==> src/rtl/multicycle_ctrl.sv <==
// Multicycle RISC-V style control FSM with retired-instruction counter.
// Optional macro ILLEGAL_TRAP_EN: illegal opcodes enter a halting TRAP state instead of retiring as NOPs.
module multicycle_ctrl #(
  parameter int CNT_W = 32
) (
  input  logic             clk,
  input  logic             reset,
  input  logic [6:0]       opcode,
  input  logic             zero,
  input  logic             mem_ready,
  output logic             mem_req,
  output logic             mem_we,
  output logic             ir_write,
  output logic             pc_write,
  output logic             reg_write,
  output logic             pc_src,
  output logic             mem_to_reg,
  output logic             alu_src_a,
  output logic [1:0]       alu_src_b,
  output logic [1:0]       alu_op,
  output logic [2:0]       state,
  output logic             halted,
  output logic [CNT_W-1:0] instret
);

  typedef enum logic [2:0] {
    FETCH  = 3'd0,
    DECODE = 3'd1,
    EXEC   = 3'd2,
    MEM    = 3'd3,
    WB     = 3'd4
`ifdef ILLEGAL_TRAP_EN
    , TRAP = 3'd5
`endif
  } state_t;

  localparam logic [6:0] OP_R     = 7'b0110011;
  localparam logic [6:0] OP_I     = 7'b0010011;
  localparam logic [6:0] OP_LOAD  = 7'b0000011;
  localparam logic [6:0] OP_STORE = 7'b0100011;
  localparam logic [6:0] OP_BEQ   = 7'b1100011;

  state_t           state_q, state_d;
  logic [CNT_W-1:0] instret_q;
  logic             retire;
  logic             is_r, is_i, is_load, is_store, is_beq, is_legal;

  assign is_r     = (opcode == OP_R);
  assign is_i     = (opcode == OP_I);
  assign is_load  = (opcode == OP_LOAD);
  assign is_store = (opcode == OP_STORE);
  assign is_beq   = (opcode == OP_BEQ);
  assign is_legal = is_r | is_i | is_load | is_store | is_beq;

  assign state   = state_q;
  assign instret = instret_q;

`ifdef ILLEGAL_TRAP_EN
  assign halted = (state_q == TRAP) && !reset;
`else
  assign halted = 1'b0;
`endif

  always_comb begin
    state_d    = state_q;
    retire     = 1'b0;
    mem_req    = 1'b0;
    mem_we     = 1'b0;
    ir_write   = 1'b0;
    pc_write   = 1'b0;
    reg_write  = 1'b0;
    pc_src     = 1'b0;
    mem_to_reg = 1'b0;
    alu_src_a  = 1'b0;
    alu_src_b  = 2'b00;
    alu_op     = 2'b00;
    case (state_q)
      FETCH: begin
        mem_req   = 1'b1;
        alu_src_b = 2'b01;
        if (mem_ready) begin
          ir_write = 1'b1;
          pc_write = 1'b1;
          state_d  = DECODE;
        end
      end
      DECODE: begin
        alu_src_b = 2'b10;
        if (is_legal) begin
          state_d = EXEC;
        end else begin
`ifdef ILLEGAL_TRAP_EN
          state_d = TRAP;
`else
          state_d = FETCH;
          retire  = 1'b1;
`endif
        end
      end
      EXEC: begin
        alu_src_a = 1'b1;
        if (is_r) begin
          alu_op  = 2'b10;
          state_d = WB;
        end else if (is_i) begin
          alu_src_b = 2'b10;
          alu_op    = 2'b10;
          state_d   = WB;
        end else if (is_load || is_store) begin
          alu_src_b = 2'b10;
          state_d   = MEM;
        end else begin
          // BEQ; an opcode that changed after DECODE also falls back to FETCH here
          alu_op   = is_beq ? 2'b01 : 2'b00;
          pc_src   = is_beq;
          pc_write = is_beq & zero;
          state_d  = FETCH;
          retire   = 1'b1;
        end
      end
      MEM: begin
        mem_req = 1'b1;
        mem_we  = is_store;
        if (mem_ready) begin
          if (is_load) begin
            state_d = WB;
          end else begin
            state_d = FETCH;
            retire  = 1'b1;
          end
        end
      end
      WB: begin
        reg_write  = 1'b1;
        mem_to_reg = is_load;
        state_d    = FETCH;
        retire     = 1'b1;
      end
`ifdef ILLEGAL_TRAP_EN
      TRAP: state_d = TRAP;
`endif
      default: state_d = FETCH;
    endcase
    // Reset cycle: every control output is held low and no access is launched
    if (reset) begin
      mem_req    = 1'b0;
      mem_we     = 1'b0;
      ir_write   = 1'b0;
      pc_write   = 1'b0;
      reg_write  = 1'b0;
      pc_src     = 1'b0;
      mem_to_reg = 1'b0;
      alu_src_a  = 1'b0;
      alu_src_b  = 2'b00;
      alu_op     = 2'b00;
      retire     = 1'b0;
    end
  end

  always_ff @(posedge clk) begin
    if (reset) begin
      state_q   <= FETCH;
      instret_q <= '0;
    end else begin
      state_q <= state_d;
      if (retire) instret_q <= instret_q + CNT_W'(1);
    end
  end

endmodule
==> config.mk <==
export PLATFORM = asap7
export DESIGN_NAME = multicycle_ctrl
export DESIGN_NICKNAME = d
export VERILOG_FILES = /design/src/rtl/multicycle_ctrl.sv
export SDC_FILE = /design/constraint.sdc
export NUM_CORES = 1
export LEC_CHECK = 0
export ABC_AREA = 0
export BUFFER_PORTS_ARGS = -buffer_cell BUFx2_ASAP7_75t_R
export CAP_MARGIN = 5
export CORE_MARGIN = 1
export CORE_UTILIZATION = 54
export CORNER = TC
export CTS_BUF_LIST = BUFx16f_ASAP7_75t_R
export DETAILED_ROUTE_END_ITERATION = 6
export HOLD_SLACK_MARGIN = 12.0
export PLACE_DENSITY = 0.81
export SLEW_MARGIN = 10
export SYNTH_ARGS = -nofsm -noshare
export SYNTH_HDL_FRONTEND = slang
export SYNTH_SLANG_ARGS = --single-unit
==> constraint.sdc <==
# times in ps, capacitances in fF
create_clock -name clk -period 375 [get_ports clk]
set_input_delay 18.75 -clock clk [delete_from_list [all_inputs] [get_ports clk]]
set_output_delay 18.75 -clock clk [all_outputs]
set_load 5 [all_outputs]
==> asap7_excerpts/config.mk <==
# Excerpt of asap7/config.mk
# The design's config.mk overrides what is set with ?=.
export DONT_USE_CELLS          = *x1p*_ASAP7* *xp*_ASAP7*
export DONT_USE_CELLS          += SDF* ICG*
export PLACE_DENSITY ?= 0.60
export MIN_ROUTING_LAYER       ?= M2
export MIN_CLK_ROUTING_LAYER   ?= M4
export MAX_ROUTING_LAYER       ?= M7
==> asap7_excerpts/tech.lef <==
# Excerpt of asap7/lef/asap7_tech_1x_201209.lef
LAYER M2
  TYPE ROUTING ;
  DIRECTION HORIZONTAL ;
  WIDTH 0.018 ;
  PITCH 0.045 0.036 ;
END M2
LAYER M3
  TYPE ROUTING ;
  DIRECTION VERTICAL ;
  PITCH 0.036 ;
  WIDTH 0.018 ;
END M3
LAYER M4
  TYPE ROUTING ;
  DIRECTION HORIZONTAL ;
  PITCH 0.048 ;
  WIDTH 0.024 ;
END M4
LAYER M5
  TYPE ROUTING ;
  DIRECTION VERTICAL ;
  PITCH 0.048 ;
  WIDTH 0.024 ;
END M5
LAYER M6
  TYPE ROUTING ;
  DIRECTION HORIZONTAL ;
  PITCH 0.064 ;
  WIDTH 0.032 ;
END M6
LAYER M7
  TYPE ROUTING ;
  DIRECTION VERTICAL ;
  PITCH 0.064 ;
  WIDTH 0.032 ;
  TYPE ROUTING ;
  DIRECTION VERTICAL ;
END M7
# Excerpt of asap7/lef/asap7sc7p5t_28_R_1x_220121a.lef
SITE asap7sc7p5t
  CLASS CORE ;
  SIZE 0.054 BY 0.270 ;
END asap7sc7p5t
==> asap7_excerpts/setRC.tcl <==
# Excerpt of asap7/setRC.tcl
# kohm/um and fF/um, for estimates until the routed wires are extracted.
set_layer_rc -layer M2 -resistance 4.62311E-02 -capacitance 1.84542E-01
set_layer_rc -layer M3 -resistance 3.63251E-02 -capacitance 1.53955E-01
set_layer_rc -layer M4 -resistance 2.03083E-02 -capacitance 1.89434E-01
set_layer_rc -layer M5 -resistance 1.93005E-02 -capacitance 1.71593E-01
set_layer_rc -layer M6 -resistance 1.18619E-02 -capacitance 1.76146E-01
set_layer_rc -layer M7 -resistance 1.25311E-02 -capacitance 1.47030E-01
set_wire_rc -signal -resistance 3.23151E-02 -capacitance 1.73323E-01
set_wire_rc -clock -resistance 5.13971E-02 -capacitance 1.44549E-01
==> asap7_excerpts/cells.lib <==
/* Parts of the Liberty data used for synthesis and timing (excerpt, values as in the source).
   Cells: for some kinds of gate, the type with the most total area after synthesis of the first
   run. Some cells of the worst setup path after synthesis of the first run are included. Some of
   that path's arcs have their delay table, in full. Further tables are examples, with their first
   few index points only. All files have the units and conditions of the first. Other cells,
   attributes and tables are omitted. */
/* asap7/lib/NLDM/asap7sc7p5t_AO_RVT_TT_nldm_211120.lib.gz */
library (asap7sc7p5t_AO_RVT_TT_nldm_211120) {
  delay_model : table_lookup;
  capacitive_load_unit (1,ff);
  leakage_power_unit : "1pW";
  time_unit : "1ps";
  voltage_unit : "1V";
  nom_temperature : 25;
  nom_voltage : 0.7;
  operating_conditions (PVT_0P7V_25C) {
    process : 1;
    temperature : 25;
    voltage : 0.7;
  }
  lu_table_template (delay_template_7x7_x1) {
    variable_1 : input_net_transition;
    variable_2 : total_output_net_capacitance;
  }
  cell (AOI21x1_ASAP7_75t_R) {
    area : 0.11664;
    pin (Y) {
      direction : output;
      function : "(!A1 * !B) + (!A2 * !B)";
      timing () {
        related_pin : "A2";
        timing_sense : negative_unate;
        timing_type : combinational;
        cell_rise (delay_template_7x7_x1) {
          index_1 ("5, 10, 20, 40, 80, 160, 320");
          index_2 ("0.36, 0.72, 1.44, 2.88, 5.76, 11.52, 23.04");
          values ( \
            "8.81627, 10.2534, 13.0825, 18.6841, 29.846, 52.1161, 96.6249", \
            "10.205, 11.6247, 14.4887, 20.0967, 31.2791, 53.5571, 98.0454", \
            "12.4691, 14.1163, 17.1697, 22.8172, 33.9947, 56.2696, 100.784", \
            "15.6743, 17.6764, 21.3561, 27.8388, 39.3208, 61.6117, 106.311", \
            "20.0445, 22.7222, 27.3163, 35.4464, 48.9634, 72.4076, 117.14", \
            "26.1347, 29.6034, 35.6474, 46.218, 63.007, 91.2883, 138.723", \
            "35.3782, 39.8761, 47.9934, 61.3944, 83.2175, 118.549, 175.997" \
          );
        }
      }
    }
    pin (A1) {
      direction : input;
      capacitance : 1.11252;
      rise_capacitance : 1.09883;
      fall_capacitance : 1.11252;
    }
    pin (A2) {
      direction : input;
      capacitance : 0.963289;
      rise_capacitance : 0.963289;
      fall_capacitance : 0.962465;
    }
    pin (B) {
      direction : input;
      capacitance : 1.13437;
      rise_capacitance : 1.13437;
      fall_capacitance : 1.1324;
    }
  }
}
/* asap7/lib/NLDM/asap7sc7p5t_INVBUF_RVT_TT_nldm_220122.lib.gz */
library (asap7sc7p5t_INVBUF_RVT_TT_nldm_211120) {
  lu_table_template (delay_template_7x7_x1) {
    variable_1 : input_net_transition;
    variable_2 : total_output_net_capacitance;
  }
  cell (BUFx6f_ASAP7_75t_R) {
    area : 0.1458;
    pin (Y) {
      direction : output;
      function : "A";
      timing () {
        related_pin : "A";
        timing_sense : positive_unate;
        timing_type : combinational;
        cell_fall (delay_template_7x7_x1) {
          index_1 ("5, 10, 20, 40, 80, 160, 320");
          index_2 ("2.88, 5.76, 11.52, 23.04, 46.08, 92.16, 184.32");
          values ( \
            "15.8558, 18.1043, 21.8641, 28.5753, 41.4033, 66.7055, 117.228", \
            "17.6858, 19.9362, 23.7036, 30.4251, 43.2495, 68.5685, 119.083", \
            "21.2604, 23.4789, 27.2467, 33.9522, 46.7578, 72.028, 122.543", \
            "27.2737, 29.6023, 33.501, 40.2615, 53.0502, 78.4474, 128.971", \
            "35.5785, 38.1133, 42.1747, 49.1103, 61.9839, 87.2891, 137.748", \
            "46.8189, 49.6562, 54.0969, 61.3466, 74.2953, 99.6163, 150.213", \
            "62.2754, 65.5446, 70.569, 78.3292, 91.6669, 116.761, 167" \
          );
        }
      }
    }
    pin (A) {
      direction : input;
      capacitance : 1.20287;
      rise_capacitance : 1.20169;
      fall_capacitance : 1.20287;
    }
  }
}
/* asap7/lib/NLDM/asap7sc7p5t_OA_RVT_TT_nldm_211120.lib.gz */
library (asap7sc7p5t_OA_RVT_TT_nldm_211120) {
  cell (OAI21x1_ASAP7_75t_R) {
    area : 0.11664;
    leakage_power () {
      value : 140.085;
    }
    pin (Y) {
      direction : output;
      function : "(!A1 * !A2) + (!B)";
    }
    pin (A1) {
      direction : input;
      capacitance : 1.1124;
      rise_capacitance : 1.1124;
      fall_capacitance : 1.09705;
    }
    pin (A2) {
      direction : input;
      capacitance : 0.952497;
      rise_capacitance : 0.952497;
      fall_capacitance : 0.952422;
    }
    pin (B) {
      direction : input;
      capacitance : 1.25069;
      rise_capacitance : 1.24855;
      fall_capacitance : 1.25069;
    }
  }
}
/* asap7/lib/NLDM/asap7sc7p5t_SEQ_RVT_TT_nldm_220123.lib */
library (asap7sc7p5t_SEQ_RVT_TT_nldm_220123) {
  power_lut_template (passive_power_template_7x1) {
    variable_1 : input_transition_time;
  }
  cell (DFFHQNx1_ASAP7_75t_R) {
    area : 0.2916;
    leakage_power () {
      value : 229.737;
    }
    pin (QN) {
      direction : output;
      function : "IQN";
    }
    pin (CLK) {
      direction : input;
      capacitance : 0.474736;
      rise_capacitance : 0.474467;
      fall_capacitance : 0.474736;
      internal_power () {
        when : "(!D * !QN)";
        fall_power (passive_power_template_7x1) {
          index_1 ("5, 10");
          values ( \
            "0.573837, 0.570405" \
          );
        }
      }
    }
    pin (D) {
      direction : input;
      capacitance : 0.558822;
      rise_capacitance : 0.558822;
      fall_capacitance : 0.555706;
    }
    ff (IQN,IQNN) {
      clocked_on : "CLK";
      next_state : "!D";
    }
  }
}
/* asap7/lib/NLDM/asap7sc7p5t_SIMPLE_RVT_TT_nldm_211120.lib.gz */
library (asap7sc7p5t_SIMPLE_RVT_TT_nldm_211120) {
  lu_table_template (delay_template_7x7_x1) {
    variable_1 : input_net_transition;
    variable_2 : total_output_net_capacitance;
  }
  power_lut_template (power_template_7x7_x1) {
    variable_1 : input_transition_time;
    variable_2 : total_output_net_capacitance;
  }
  cell (OR2x2_ASAP7_75t_R) {
    area : 0.08748;
    pin (Y) {
      direction : output;
      function : "(A) + (B)";
      timing () {
        related_pin : "B";
        timing_sense : positive_unate;
        timing_type : combinational;
        cell_fall (delay_template_7x7_x1) {
          index_1 ("5, 10, 20, 40, 80, 160, 320");
          index_2 ("1.44, 2.88, 5.76, 11.52, 23.04, 46.08, 92.16");
          values ( \
            "22.7402, 26.1801, 31.8515, 41.8772, 60.9155, 98.477, 173.418", \
            "24.0987, 27.5225, 33.2169, 43.2571, 62.3079, 99.8879, 174.817", \
            "27.3217, 30.7461, 36.4453, 46.491, 65.5452, 103.114, 178.033", \
            "33.2661, 36.7419, 42.4701, 52.54, 71.5134, 109.112, 184.046", \
            "41.655, 45.286, 51.1951, 61.4608, 80.6826, 118.15, 193.069", \
            "53.1033, 57.0376, 63.2255, 73.6393, 92.5639, 130.781, 205.428", \
            "68.0405, 72.4828, 79.3239, 90.0236, 109.318, 146.76, 221.716" \
          );
        }
      }
    }
    pin (A) {
      direction : input;
      capacitance : 0.506717;
      rise_capacitance : 0.495458;
      fall_capacitance : 0.506717;
    }
    pin (B) {
      direction : input;
      capacitance : 0.520764;
      rise_capacitance : 0.520764;
      fall_capacitance : 0.519559;
    }
  }
  cell (OR3x1_ASAP7_75t_R) {
    area : 0.08748;
    leakage_power () {
      value : 98.7865;
    }
    pin (Y) {
      direction : output;
      function : "(A) + (B) + (C)";
      internal_power () {
        related_pin : "C";
        rise_power (power_template_7x7_x1) {
          index_1 ("5, 10");
          index_2 ("0.72, 1.44, 2.88");
          values ( \
            "0.0965984, 0.10064, 0.104127", \
            "0.0930368, 0.0970033, 0.101123" \
          );
        }
      }
    }
    pin (A) {
      direction : input;
      capacitance : 0.591509;
      rise_capacitance : 0.591509;
      fall_capacitance : 0.589412;
    }
    pin (B) {
      direction : input;
      capacitance : 0.553062;
      rise_capacitance : 0.541743;
      fall_capacitance : 0.553062;
    }
    pin (C) {
      direction : input;
      capacitance : 0.553348;
      rise_capacitance : 0.540973;
      fall_capacitance : 0.553348;
    }
  }
}
## The excerpt's cells in the synthesized netlist of the first run

Instances and area:

| library cell | number | area of all instances (um2) |
|---|---|---|
| DFFHQNx1 | 35 | 10.206 |
| OR3x1 | 22 | 1.925 |
| OAI21x1 | 16 | 1.866 |
| AOI21x1 | 10 | 1.166 |
| OR2x2 | 6 | 0.525 |
| BUFx6f | 3 | 0.437 |
| other types (25) | 174 | 14.988 |
| total | 266 | 31.114 |

## Cell delays on the worst setup path before layout of the first run

No wires, ideal clock.

- Kind: register to register
- Clock arrival at the launching flip-flop: 0.0 ps

Arc by arc:

| library cell | timing arc | edges | input slew (ps) | fanout | output load (fF) | cell delay (ps) | output arrival (ps) |
|---|---|---|---|---|---|---|---|
| DFFHQNx1 | CLK to QN | rise to fall | 0.0 | 6 | 3.87 | 61.5 | 61.5 |
| OR4x2 | B to Y | fall to fall | 41.2 | 6 | 3.71 | 58.2 | 119.6 |
| OR5x1 | E to Y | fall to fall | 25.5 | 4 | 2.13 | 57.3 | 177.0 |
| OR2x2 | B to Y | fall to fall | 26.5 | 1 | 1.20 | 28.7 | 205.6 |
| BUFx6f | A to Y | fall to fall | 10.7 | 7 | 5.01 | 19.6 | 225.3 |
| OR5x1 | E to Y | fall to fall | 10.4 | 2 | 1.51 | 51.5 | 276.7 |
| OR3x1 | C to Y | fall to fall | 22.3 | 1 | 0.96 | 32.8 | 309.5 |
| AOI21x1 | A2 to Y | fall to rise | 13.9 | 1 | 0.56 | 11.9 | 321.4 |

- Arrival: 321.4 ps
- Data required time: 353.5 ps
- Slack: 32.1 ps

==> key figures, run 1 <==
Setup path
  – Crit end category: register
  – Kind of critical path: reg2reg
  – Max FO, Critical Path: 13
  – Critical path's slowest cell: DFFHQNx1
  – CP Cell Sequence: OR4x1, OR4x2, OR2x2, OR5x1, OR3x1, AOI21x1
  – CP required: 399 ps
  – Worst R2R Path Depth: 6
  – Max incr delay on CP: 67 ps
  – Setup crit start kind: register
  – Worst endpoint data arrival time: 366 ps

Yosys
  – Area fraction of the dominant cell type after synthesis: 0.328
  – FFs w/ async S/R, synth: 0
  – Post-synthesis instance area: 31.1 um^2
  – Syn Inst Count: 266
  – Area leader, netlist: DFFHQNx1
  – Mean post-synth cell area: 0.117 um^2
  – Main combinational cell family by area after synthesis: simple AND/OR/NAND/NOR gates
  – Top_reg_cell synth: DFFHQNx1
  – Syn_nets: 277
  – Most frequent cell after synthesis: INVx1
  – Simple-gate share of the synthesized area: 0.323
  – Compound-Gate Fraction of Synth Area: 0.231
  – Post-synthesis adder-cell area fraction: 0
  – Seq/Total Area, Yosys: 0.328
  – Post-synth top cells: INVx1, DFFHQNx1, OR3x1, OR4x1, OAI21x1
  – Synth warnings: 1
  – XOR/XNOR Fraction of Synth Area: 0.00515
  – Ranking of synthesized cells by area: DFFHQNx1, OR3x1, OAI21x1, INVx1, OR4x1
  – Distinct cells, synth: 31
  – Register bit total from synthesis: 35

Routing
  – Number of remaining DRC errors: 0
  – First-pass iteration count of the detailed router: 3
  – Vias post-DR: 2,531
  – Initial DRC count: 25
  – ANT nets after route: 0
  – Vias per cell: 6.77
  – Total wire length: 596 um
  – Wire per inst: 1.59 um

Clocking
  – PostCTS Resize Cnt: 0
  – Post-CTS Hold Buffers: 0
  – Worst-path clk slew: 10 ps
  – Root Buffer: BUFx16f
  – CTS H-tree lvls: 2
  – Post-CTS setup buffer count: 0
  – Num Clock Sinks: 35
  – CTS tree: done
  – Clk buf depth: 2
  – Clock latency on the worst-skew pair: 40 ps
  – CTS Buf Count: 5

Floorplan
  – Chip height: 9.59 um
  – Ports: 59
  – Initial cell density of the core: 0.565
  – Die X: 9.59 um
  – Area of the die: 92.0 um^2
  – Core ar.: 55.1 um^2
  – # rows: 27

Finish
  – Final nets: 330
  – Fillers: 309
  – Ant diodes: 0
  – Design area: 37.7 um^2
  – Area Growth Syn to Fin: 21.0%
  – Layout cell share with drive strength beyond 1: 0.359

STA
  – Worst-Margin Slew: 95.8 ps
  – Tmin final: 342 ps
  – Fmax: 2930 MHz
  – Final setup vio count: 0
  – Clk_skew: 2.69 ps
  – Crit share post-route: 0.912
  – Final Hold Fails: 0
  – Final setup TNS: 0 ps
  – Slew HR: 0.701
  – Max-slew violation count: 0
  – RSZ-0062 raised after global routing: no

Place
  – I/O Buffers: 57
  – Post-DP HPWL: 452 um
  – Gpl congestion: 0.518
  – Placed cell areas: 35.9 um^2

Flow run
  – Max-cap violations: 0

Global route
  – GRT overflow: 0
  – Largest net degree at the start of global routing: 40
  – GRT Total Usage: 0.0804
  – Vias in the first global route: 2,287
  – First-pass GRT wire length: 958 um

Worst hold path
  – Hold WC Path Type: in2reg
  – Hold Path Depth: 3

Power
  – Peak VDD IR: 2.99 mV
  – Cell Pwr Density: 7340 nW/um^2
  – Lkg Pwr: 36.6 nW

Status
  – Status: complete, no violations
kinds of logic after synthesis:
group / Yosys count
xor+xnor: 1
other cells: 1
compound gates: 65
flops: 35
buf+inv: 60
simple gates: 104
cells in the final DEF (no fill, tap or decap), drive strengths merged, types with 6 or more instances in the layout:
cell and instances:
BUF 68, INV 46, DFFHQN 35, OR3 24, OR4 20, OAI21 16, OA21 15, NOR2 13
AND3 12, AO21 11, NAND2 10, OA211 10, AOI21 10, OR2 6
metal layers:
metal | vias to the layer above | global-route usage | routed length [um]
M4 | 33 | 0.0338 | 61
M7 | - | 0 | 0
M5 | 0 | 0.0267 | 25
M1 | 1025 | - | -
M2 | 1318 | 0.189 | 241
M6 | 0 | 0 | 0
M3 | 155 | 0.145 | 267
area by class of cell:
type	instances	area (um^2)	area share
clock buffers	5	1.60	0.0426
clock inverters	3	0.160	0.00426
inverters	43	1.91	0.0507
multi-input cells	170	17.4	0.463
flip-flops and latches	35	10.2	0.271
well taps	54	1.57	0.0418
tie cells	1	0.0437	0.00116
repair buffers	63	4.74	0.126
state kept, by name (all words and copies together), names as in the netlist:
register  cells
state         3
instret      32
where the power goes:
group | leakage [nW] | switching, mW | internal, mW
clock network | 2.69 | 0.0466 | 0.0936
logic | 26.3 | 0.0148 | 0.00771
registers | 7.66 | 0.000772 | 0.113
total | 36.6 | 0.0622 | 0.214
critical path: cells and delay by family (launching register included):
kind | cells | cell delay [ps]
simple gates | 5 | 243
flops | 1 | 67
compound gates | 1 | 13
final timing paths:
kind                            startpoint  slack (ps)                       end
setup reg to reg   instret[6]$_SDFFE_PP0P_          33  instret[27]$_SDFFE_PP0P_
hold reg to reg   instret[10]$_SDFFE_PP0P_          63  instret[10]$_SDFFE_PP0P_
hold / removal                   opcode[4]          15     state[2]$_SDFFE_PP0P_
setup / recovery   instret[6]$_SDFFE_PP0P_          33  instret[27]$_SDFFE_PP0P_
through the flow:
step	hold slack (ps)	util	power, mW	cells	setup slack [ps]
5_1_grt	17.4	0.683	0.282	374	25.2
3_3_place_gp	58.0	0.651	0.139	366	38.8
4_1_cts	15.5	0.683	0.277	374	35.3
6_report	15.4	0.683	0.276	374	33.2
3_5_place_dp	58.1	0.651	0.139	366	34.1
2_1_floorplan	27.8	-	0.134	266	32.1
Power figures use the tool's default switching activity.
==> run 2: changes to the inputs <==
- CORE_ASPECT_RATIO: unset -> 1.1
==> key figures, run 2 (synthesized netlist as in run 1, its figures left out) <==
Status
  – Status: complete, no violations

Place
  – Gpl congestion: 0.551 (+6.6%)
  – I/O Buffers: 57 (unchanged)
  – Post-DP HPWL: 448 um (-0.93%)

Setup path
  – Kind of critical path: reg2reg
  – Worst reg2reg endpoint: instret[30]$_SDFFE_PP0P_
  – Worst endpoint data arrival time: 377 ps (+11 ps)
  – Setup crit start kind: register
  – Crit end category: register
  – Worst R2R Path Depth: 6 (unchanged)
  – Max FO, Critical Path: 9 (-4)
  – R2R Setup Slk: 22 ps (-11 ps)
  – CP required: 399 ps (about the same)
  – Reg2Reg Launch Point: instret[13]$_SDFFE_PP0P_

Global route
  – GRT Total Usage: 0.0808 (+0.000401)
  – GRT overflow: 0 (unchanged)
  – First-pass GRT wire length: 984 um (+2.7%)
  – Vias in the first global route: 2,330 (+1.9%)
  – Largest net degree at the start of global routing: 51 (+28%)

Finish
  – Commonest cells after routing, fill and taps aside: BUFx2, INVx1, DFFHQNx1
  – Max reg flops: 32 (unchanged)
  – Area Growth Syn to Fin: 21.8%
  – Ant diodes: 0 (unchanged)
  – Final nets: 331 (+0.30%)
  – Layout cell share with drive strength beyond 1: 0.364 (+0.00511)
  – Final Util: 0.674 (-0.00949)
  – Most common cell after layout, fill and taps aside: BUFx2

Clocking
  – CTS Buf Count: 5 (unchanged)
  – Post-CTS Hold Buffers: 0 (unchanged)
  – CTS tree: done
  – Clk buf depth: 2 (unchanged)
  – Num Clock Sinks: 35 (unchanged)
  – PostCTS Resize Cnt: 0 (unchanged)
  – Post-CTS setup buffer count: 0 (unchanged)
  – Clock latency on the worst-skew pair: 40 ps (about the same)
  – Root Buffer: BUFx16f
  – CTS H-tree lvls: 2 (unchanged)
  – Worst-path clk slew: 10 ps (about the same)

STA
  – Slew HR: 0.690 (-0.0108)
  – Fmax: 2830 MHz (-3.2%)
  – Max-slew violation count: 0 (unchanged)
  – Final Hold Fails: 0 (unchanged)
  – Final setup TNS: 0 ps (unchanged)
  – Crit share post-route: 0.941 (+0.0297)
  – Worst-Margin Slew: 99.3 ps (+3.47 ps)
  – RSZ-0062 raised after global routing: no
  – Tmin final: 353 ps (+11.1 ps)
  – Final setup vio count: 0 (unchanged)
  – Clk_skew: 2.00 ps (-0.681 ps)

Routing
  – Vias post-DR: 2,558 (+1.1%)
  – ANT nets after route: 0 (unchanged)
  – Wire per inst: 1.60 um (+0.67%)
  – Total wire length: 608 um (+2.0%)
  – Number of remaining DRC errors: 0 (unchanged)
  – Vias per cell: 6.75 (-0.27%)
  – Initial DRC count: 71 (+180%)
  – First-pass iteration count of the detailed router: 4 (+1)

Floorplan
  – Core ar.: 56.2 um^2 (+2.0%)
  – Chip height: 9.96 um (+3.9%)
  – Die X: 9.24 um (-3.7%)
  – Ports: 59 (unchanged)
  – Area of the die: 92.0 um^2 (about the same)
  – # rows: 29 (+7.4%)
  – Initial cell density of the core: 0.553 (-0.0113)

Power
  – Cell Pwr Density: 7350 nW/um^2 (+0.12%)
  – Lkg Pwr: 37.0 nW (+0.90%)
  – Peak VDD IR: 2.57 mV (-14%)

Worst hold path
  – Hold Crit Endpoint: state[2]$_SDFFE_PP0P_
  – Hold Path Depth: 3 (unchanged)
  – Hold WC Path Type: in2reg
  – Hold_sp: opcode[4]

Flow run
  – Max-cap violations: 0 (unchanged)
run 2: power breakdown:
part	leakage [nW]	total (mW)	internal [mW]	switching [mW]
combinational	26.6	0.0222	0.00748	0.0147
sequential	7.66	0.114	0.113	0.000777
clock	2.74	0.143	0.0942	0.0484
total	37.0	0.278	0.214	0.0639
run 2: area by class of cell:
class,instances,area (um^2)
clock buffer,5,1.60
multi-input combinational,170,17.4
sequential,35,10.2
tie,1,0.0437
timing repair buffer,64,4.83
inverter,43,1.91
fill,317,18.3
clock inverter,3,0.190
tap,58,1.69
run 2: critical path: stages (launching register included):
cell and delay (ps):
DFFHQNx1 62, OR4x2 59, OR5x1 60, OR3x1 57, OR4x1 50, OR3x1 33, AOI21x1 13
run 2: through the flow:
stage	power [mW]	cells	cell area, um^2	setup WS, ps	hold WS [ps]
finish	0.278	379	37.9	22.0	15.8
global route	0.284	379	37.9	14.8	17.0
CTS	0.280	379	37.9	25.9	15.3
detailed placement	0.138	371	36.1	25.6	58.0
global placement	0.138	371	36.1	28.6	58.4
floorplan	0.134	266	31.1	32.1	27.8
run 2: metal layers:
metal | up-vias | wire length [um] | global-route usage
M1 | 1027 | - | -
M2 | 1338 | 227 | 0.175
M3 | 143 | 293 | 0.153
M4 | 50 | 49 | 0.0312
M5 | 0 | 37 | 0.0364
M6 | 0 | 0 | 0
M7 | - | 0 | 0
run 2: how the worst max path moves through the flow:
stage	startpoint	end	slack [ps]	cells past startpoint
2_1_floorplan	instret[12]$_SDFFE_PP0P_	instret[27]$_SDFFE_PP0P_	32	7
3_3_place_gp	instret[13]$_SDFFE_PP0P_	instret[30]$_SDFFE_PP0P_	29	6
3_5_place_dp	instret[13]$_SDFFE_PP0P_	instret[30]$_SDFFE_PP0P_	26	6
4_1_cts	instret[13]$_SDFFE_PP0P_	instret[30]$_SDFFE_PP0P_	26	6
5_1_grt	instret[13]$_SDFFE_PP0P_	instret[30]$_SDFFE_PP0P_	15	6
6_report	instret[13]$_SDFFE_PP0P_	instret[30]$_SDFFE_PP0P_	22	6
==> run 3: changes to the inputs <==
- ABC_AREA: 0 -> 1
- CORE_ASPECT_RATIO: 1.1 -> 0.7
- CORE_UTILIZATION: 54 -> 55
- PLACE_DENSITY: 0.81 -> 0.8
==> key figures, run 3 <==
Status
  – Status: complete, no violations

Flow run
  – Max-cap violations: 0 (unchanged)

STA
  – Final setup vio count: 0 (unchanged)
  – Max-slew violation count: 0 (unchanged)
  – Final Hold Fails: 0 (unchanged)
  – Crit share post-route: 0.822 (-0.119)
  – Slew HR: 0.296 (-0.393)
  – RSZ-0062 raised after global routing: no
  – Final setup TNS: 0 ps (unchanged)
  – Clk_skew: 2.15 ps (+0.150 ps)
  – Fmax: 3240 MHz (+14%)
  – Tmin final: 308 ps (-44.6 ps)
  – Worst-Margin Slew: 225 ps (+126 ps)

Power
  – Peak VDD IR: 3.38 mV (+32%)
  – Cell Pwr Density: 5890 nW/um^2 (-20%)
  – Lkg Pwr: 43.0 nW (+16%)

Setup path
  – Worst reg2reg endpoint: instret[18]$_SDFFE_PP0P_
  – Setup crit start kind: register
  – R2R Setup Slk: 67 ps (+45 ps)
  – Kind of critical path: reg2reg
  – Max FO, Critical Path: 6 (-3)
  – Reg2Reg Launch Point: instret[0]$_SDFFE_PP0P_
  – CP required: 395 ps (-3 ps)
  – Crit end category: register
  – Worst endpoint data arrival time: 329 ps (-48 ps)
  – Worst R2R Path Depth: 8 (+2)

Yosys
  – Most frequent cell after synthesis: NOR2x1
  – Area leader, netlist: DFFHQNx1
  – FFs w/ async S/R, synth: 0 (unchanged)
  – Mean post-synth cell area: 0.117 um^2 (+0.36%)
  – Ranking of synthesized cells by area: DFFHQNx1, AOI21x1, NOR2x1, OAI21x1, XOR2x2
  – Register bit total from synthesis: 35 (unchanged)
  – Top_reg_cell synth: DFFHQNx1
  – Seq/Total Area, Yosys: 0.247 (-0.0810)
  – Synth warnings: 1 (unchanged)
  – Syn_nets: 363 (+31%)
  – Area fraction of the dominant cell type after synthesis: 0.247 (-0.0810)
  – Syn Inst Count: 352 (+32%)
  – Post-synthesis instance area: 41.3 um^2 (+33%)
  – Post-synth top cells: NOR2x1, INVx1, AOI21x1, DFFHQNx1, OAI21x1
  – Distinct cells, synth: 26 (-16%)

Finish
  – Ant diodes: 0 (unchanged)
  – Commonest cells after routing, fill and taps aside: BUFx2, NOR2x1, INVx1
  – Finished Layout Cells: 456 (+20%)
  – Footprint of the multi-input gates: 27.6 um^2 (+59%)
  – Most common cell after layout, fill and taps aside: BUFx2
  – Max reg flops: 32 (unchanged)
  – Final nets: 416 (+26%)
  – Layout cell share with drive strength beyond 1: 0.285 (-0.0798)
  – Sequential Area: 10.2 um^2 (unchanged)
  – Area Growth Syn to Fin: 15.5%
  – Fillers: 403 (+27%)

Routing
  – Wire length on M4: 78 um (+59%)
  – Number of remaining DRC errors: 0 (unchanged)
  – M3 Routed Length: 360 um (+23%)
  – Wire per inst: 1.75 um (+9.4%)
  – WL M2: 333 um (+47%)
  – ANT nets after route: 0 (unchanged)
  – Vias post-DR: 3,093 (+21%)
  – First-pass iteration count of the detailed router: 4 (unchanged)
  – Vias per cell: 6.78 (+0.50%)
  – Initial DRC count: 47 (-34%)
  – Total wire length: 800 um (+32%)

Worst hold path
  – Hold_sp: opcode[4]
  – Hold Path Depth: 3 (unchanged)
  – Hold WC Path Type: in2reg
  – Hold Crit Endpoint: state[2]$_SDFFE_PP0P_

Clocking
  – Root Buffer: BUFx16f
  – Post-CTS Hold Buffers: 0 (unchanged)
  – Clock latency on the worst-skew pair: 40 ps (about the same)
  – CTS Buf Count: 5 (unchanged)
  – Worst-path clk slew: 10 ps (about the same)
  – Clk buf depth: 2 (unchanged)
  – CTS tree: done
  – Post-CTS setup buffer count: 0 (unchanged)
  – CTS H-tree lvls: 2 (unchanged)
  – PostCTS Resize Cnt: 0 (unchanged)
  – Num Clock Sinks: 35 (unchanged)

Floorplan
  – Initial cell density of the core: 0.571 (+0.0174)
  – Die X: 12.4 um (+34%)
  – Core ar.: 72.4 um^2 (+29%)
  – Ports: 59 (unchanged)
  – Area of the die: 114 um^2 (+24%)
  – Chip height: 9.25 um (-7.1%)
  – # rows: 26 (-10%)

Place
  – Gpl congestion: 0.544 (-1.3%)
  – I/O Buffers: 57 (unchanged)
  – Post-DP HPWL: 626 um (+40%)
  – Placed cell count: 450 (+21%)

Global route
  – Vias in the first global route: 2,817 (+21%)
  – GRT overflow: 0 (unchanged)
  – GRT Total Usage: 0.0882 (+0.00739)
  – Largest net degree at the start of global routing: 58 (+14%)
  – First-pass GRT wire length: 1330 um (+35%)
## run 3: cell families (layout without fill, tap and decap cells)
logic type                count (synthesis)  count (layout)  synth area share
AOI/OAI and AO/OA                        88              88             0.241
other                                     1               1           0.00106
xor gates and xnor gates                 18              18            0.0699
and+or+nand+nor                         146             146             0.358
buffers and inverters                    64             116            0.0829
DFF                                      35              35             0.247
## run 3: worst max path at each step
stage / startpoint / endpoint / slack [ps]
after global placement: state[1]$_SDFFE_PP0P_ / instret[0]$_SDFFE_PP0P_ / 79
after global routing: instret[0]$_SDFFE_PP0P_ / instret[18]$_SDFFE_PP0P_ / 53
after floorplan: state[1]$_SDFFE_PP0P_ / instret[11]$_SDFFE_PP0P_ / 87
after detailed placement: instret[0]$_SDFFE_PP0P_ / instret[18]$_SDFFE_PP0P_ / 73
final: instret[0]$_SDFFE_PP0P_ / instret[18]$_SDFFE_PP0P_ / 67
after CTS: instret[0]$_SDFFE_PP0P_ / instret[18]$_SDFFE_PP0P_ / 66
## run 3: routing by layer
layer,track usage,up-vias,part of all wire
M1,-,1228,-
M2,0.223,1633,0.42
M3,0.160,188,0.45
M4,0.0278,44,0.098
M5,0.0193,0,0.034
M6,0,0,0
M7,0,-,0
## run 3: metrics by stage
stage	hold WS (ps)	cell area (um^2)	worst slack (ps)	util	total power, mW
3_3_place_gp	59.6	46.1	79.1	0.637	0.146
2_1_floorplan	42.2	41.3	86.6	-	0.142
3_5_place_dp	60.9	46.1	73.2	0.637	0.146
6_report	23.9	47.7	66.6	0.659	0.281
5_1_grt	24.0	47.7	53.4	0.659	0.286
4_1_cts	23.1	47.7	66.4	0.659	0.281
## run 3: layout make-up
| class | instances | share of cell area |
|---|---|---|
| multi-input combinational | 252 | 0.579 |
| sequential | 35 | 0.214 |
| timing repair buffer | 60 | 0.0925 |
| inverter | 50 | 0.0473 |
| clock buffer | 5 | 0.0336 |
| tap | 52 | 0.0318 |
| clock inverter | 1 | 0.000916 |
| tie | 1 | 0.000916 |
## run 3: where the power goes
part           internal (mW)  total [mW]  switching, mW
Clock                 0.0924       0.138         0.0452
Sequential             0.113       0.114       0.000787
Combinational        0.00809      0.0301         0.0220
## run 3: critical path, cell delays in order (launching register included)
cell      delay, ps
DFFHQNx1         66
NOR2x2           28
NAND2x1          37
NOR2x2           30
NAND2x1          31
NOR2x1           32
XOR2x2           41
NAND2x1          11
AOI21x1          13
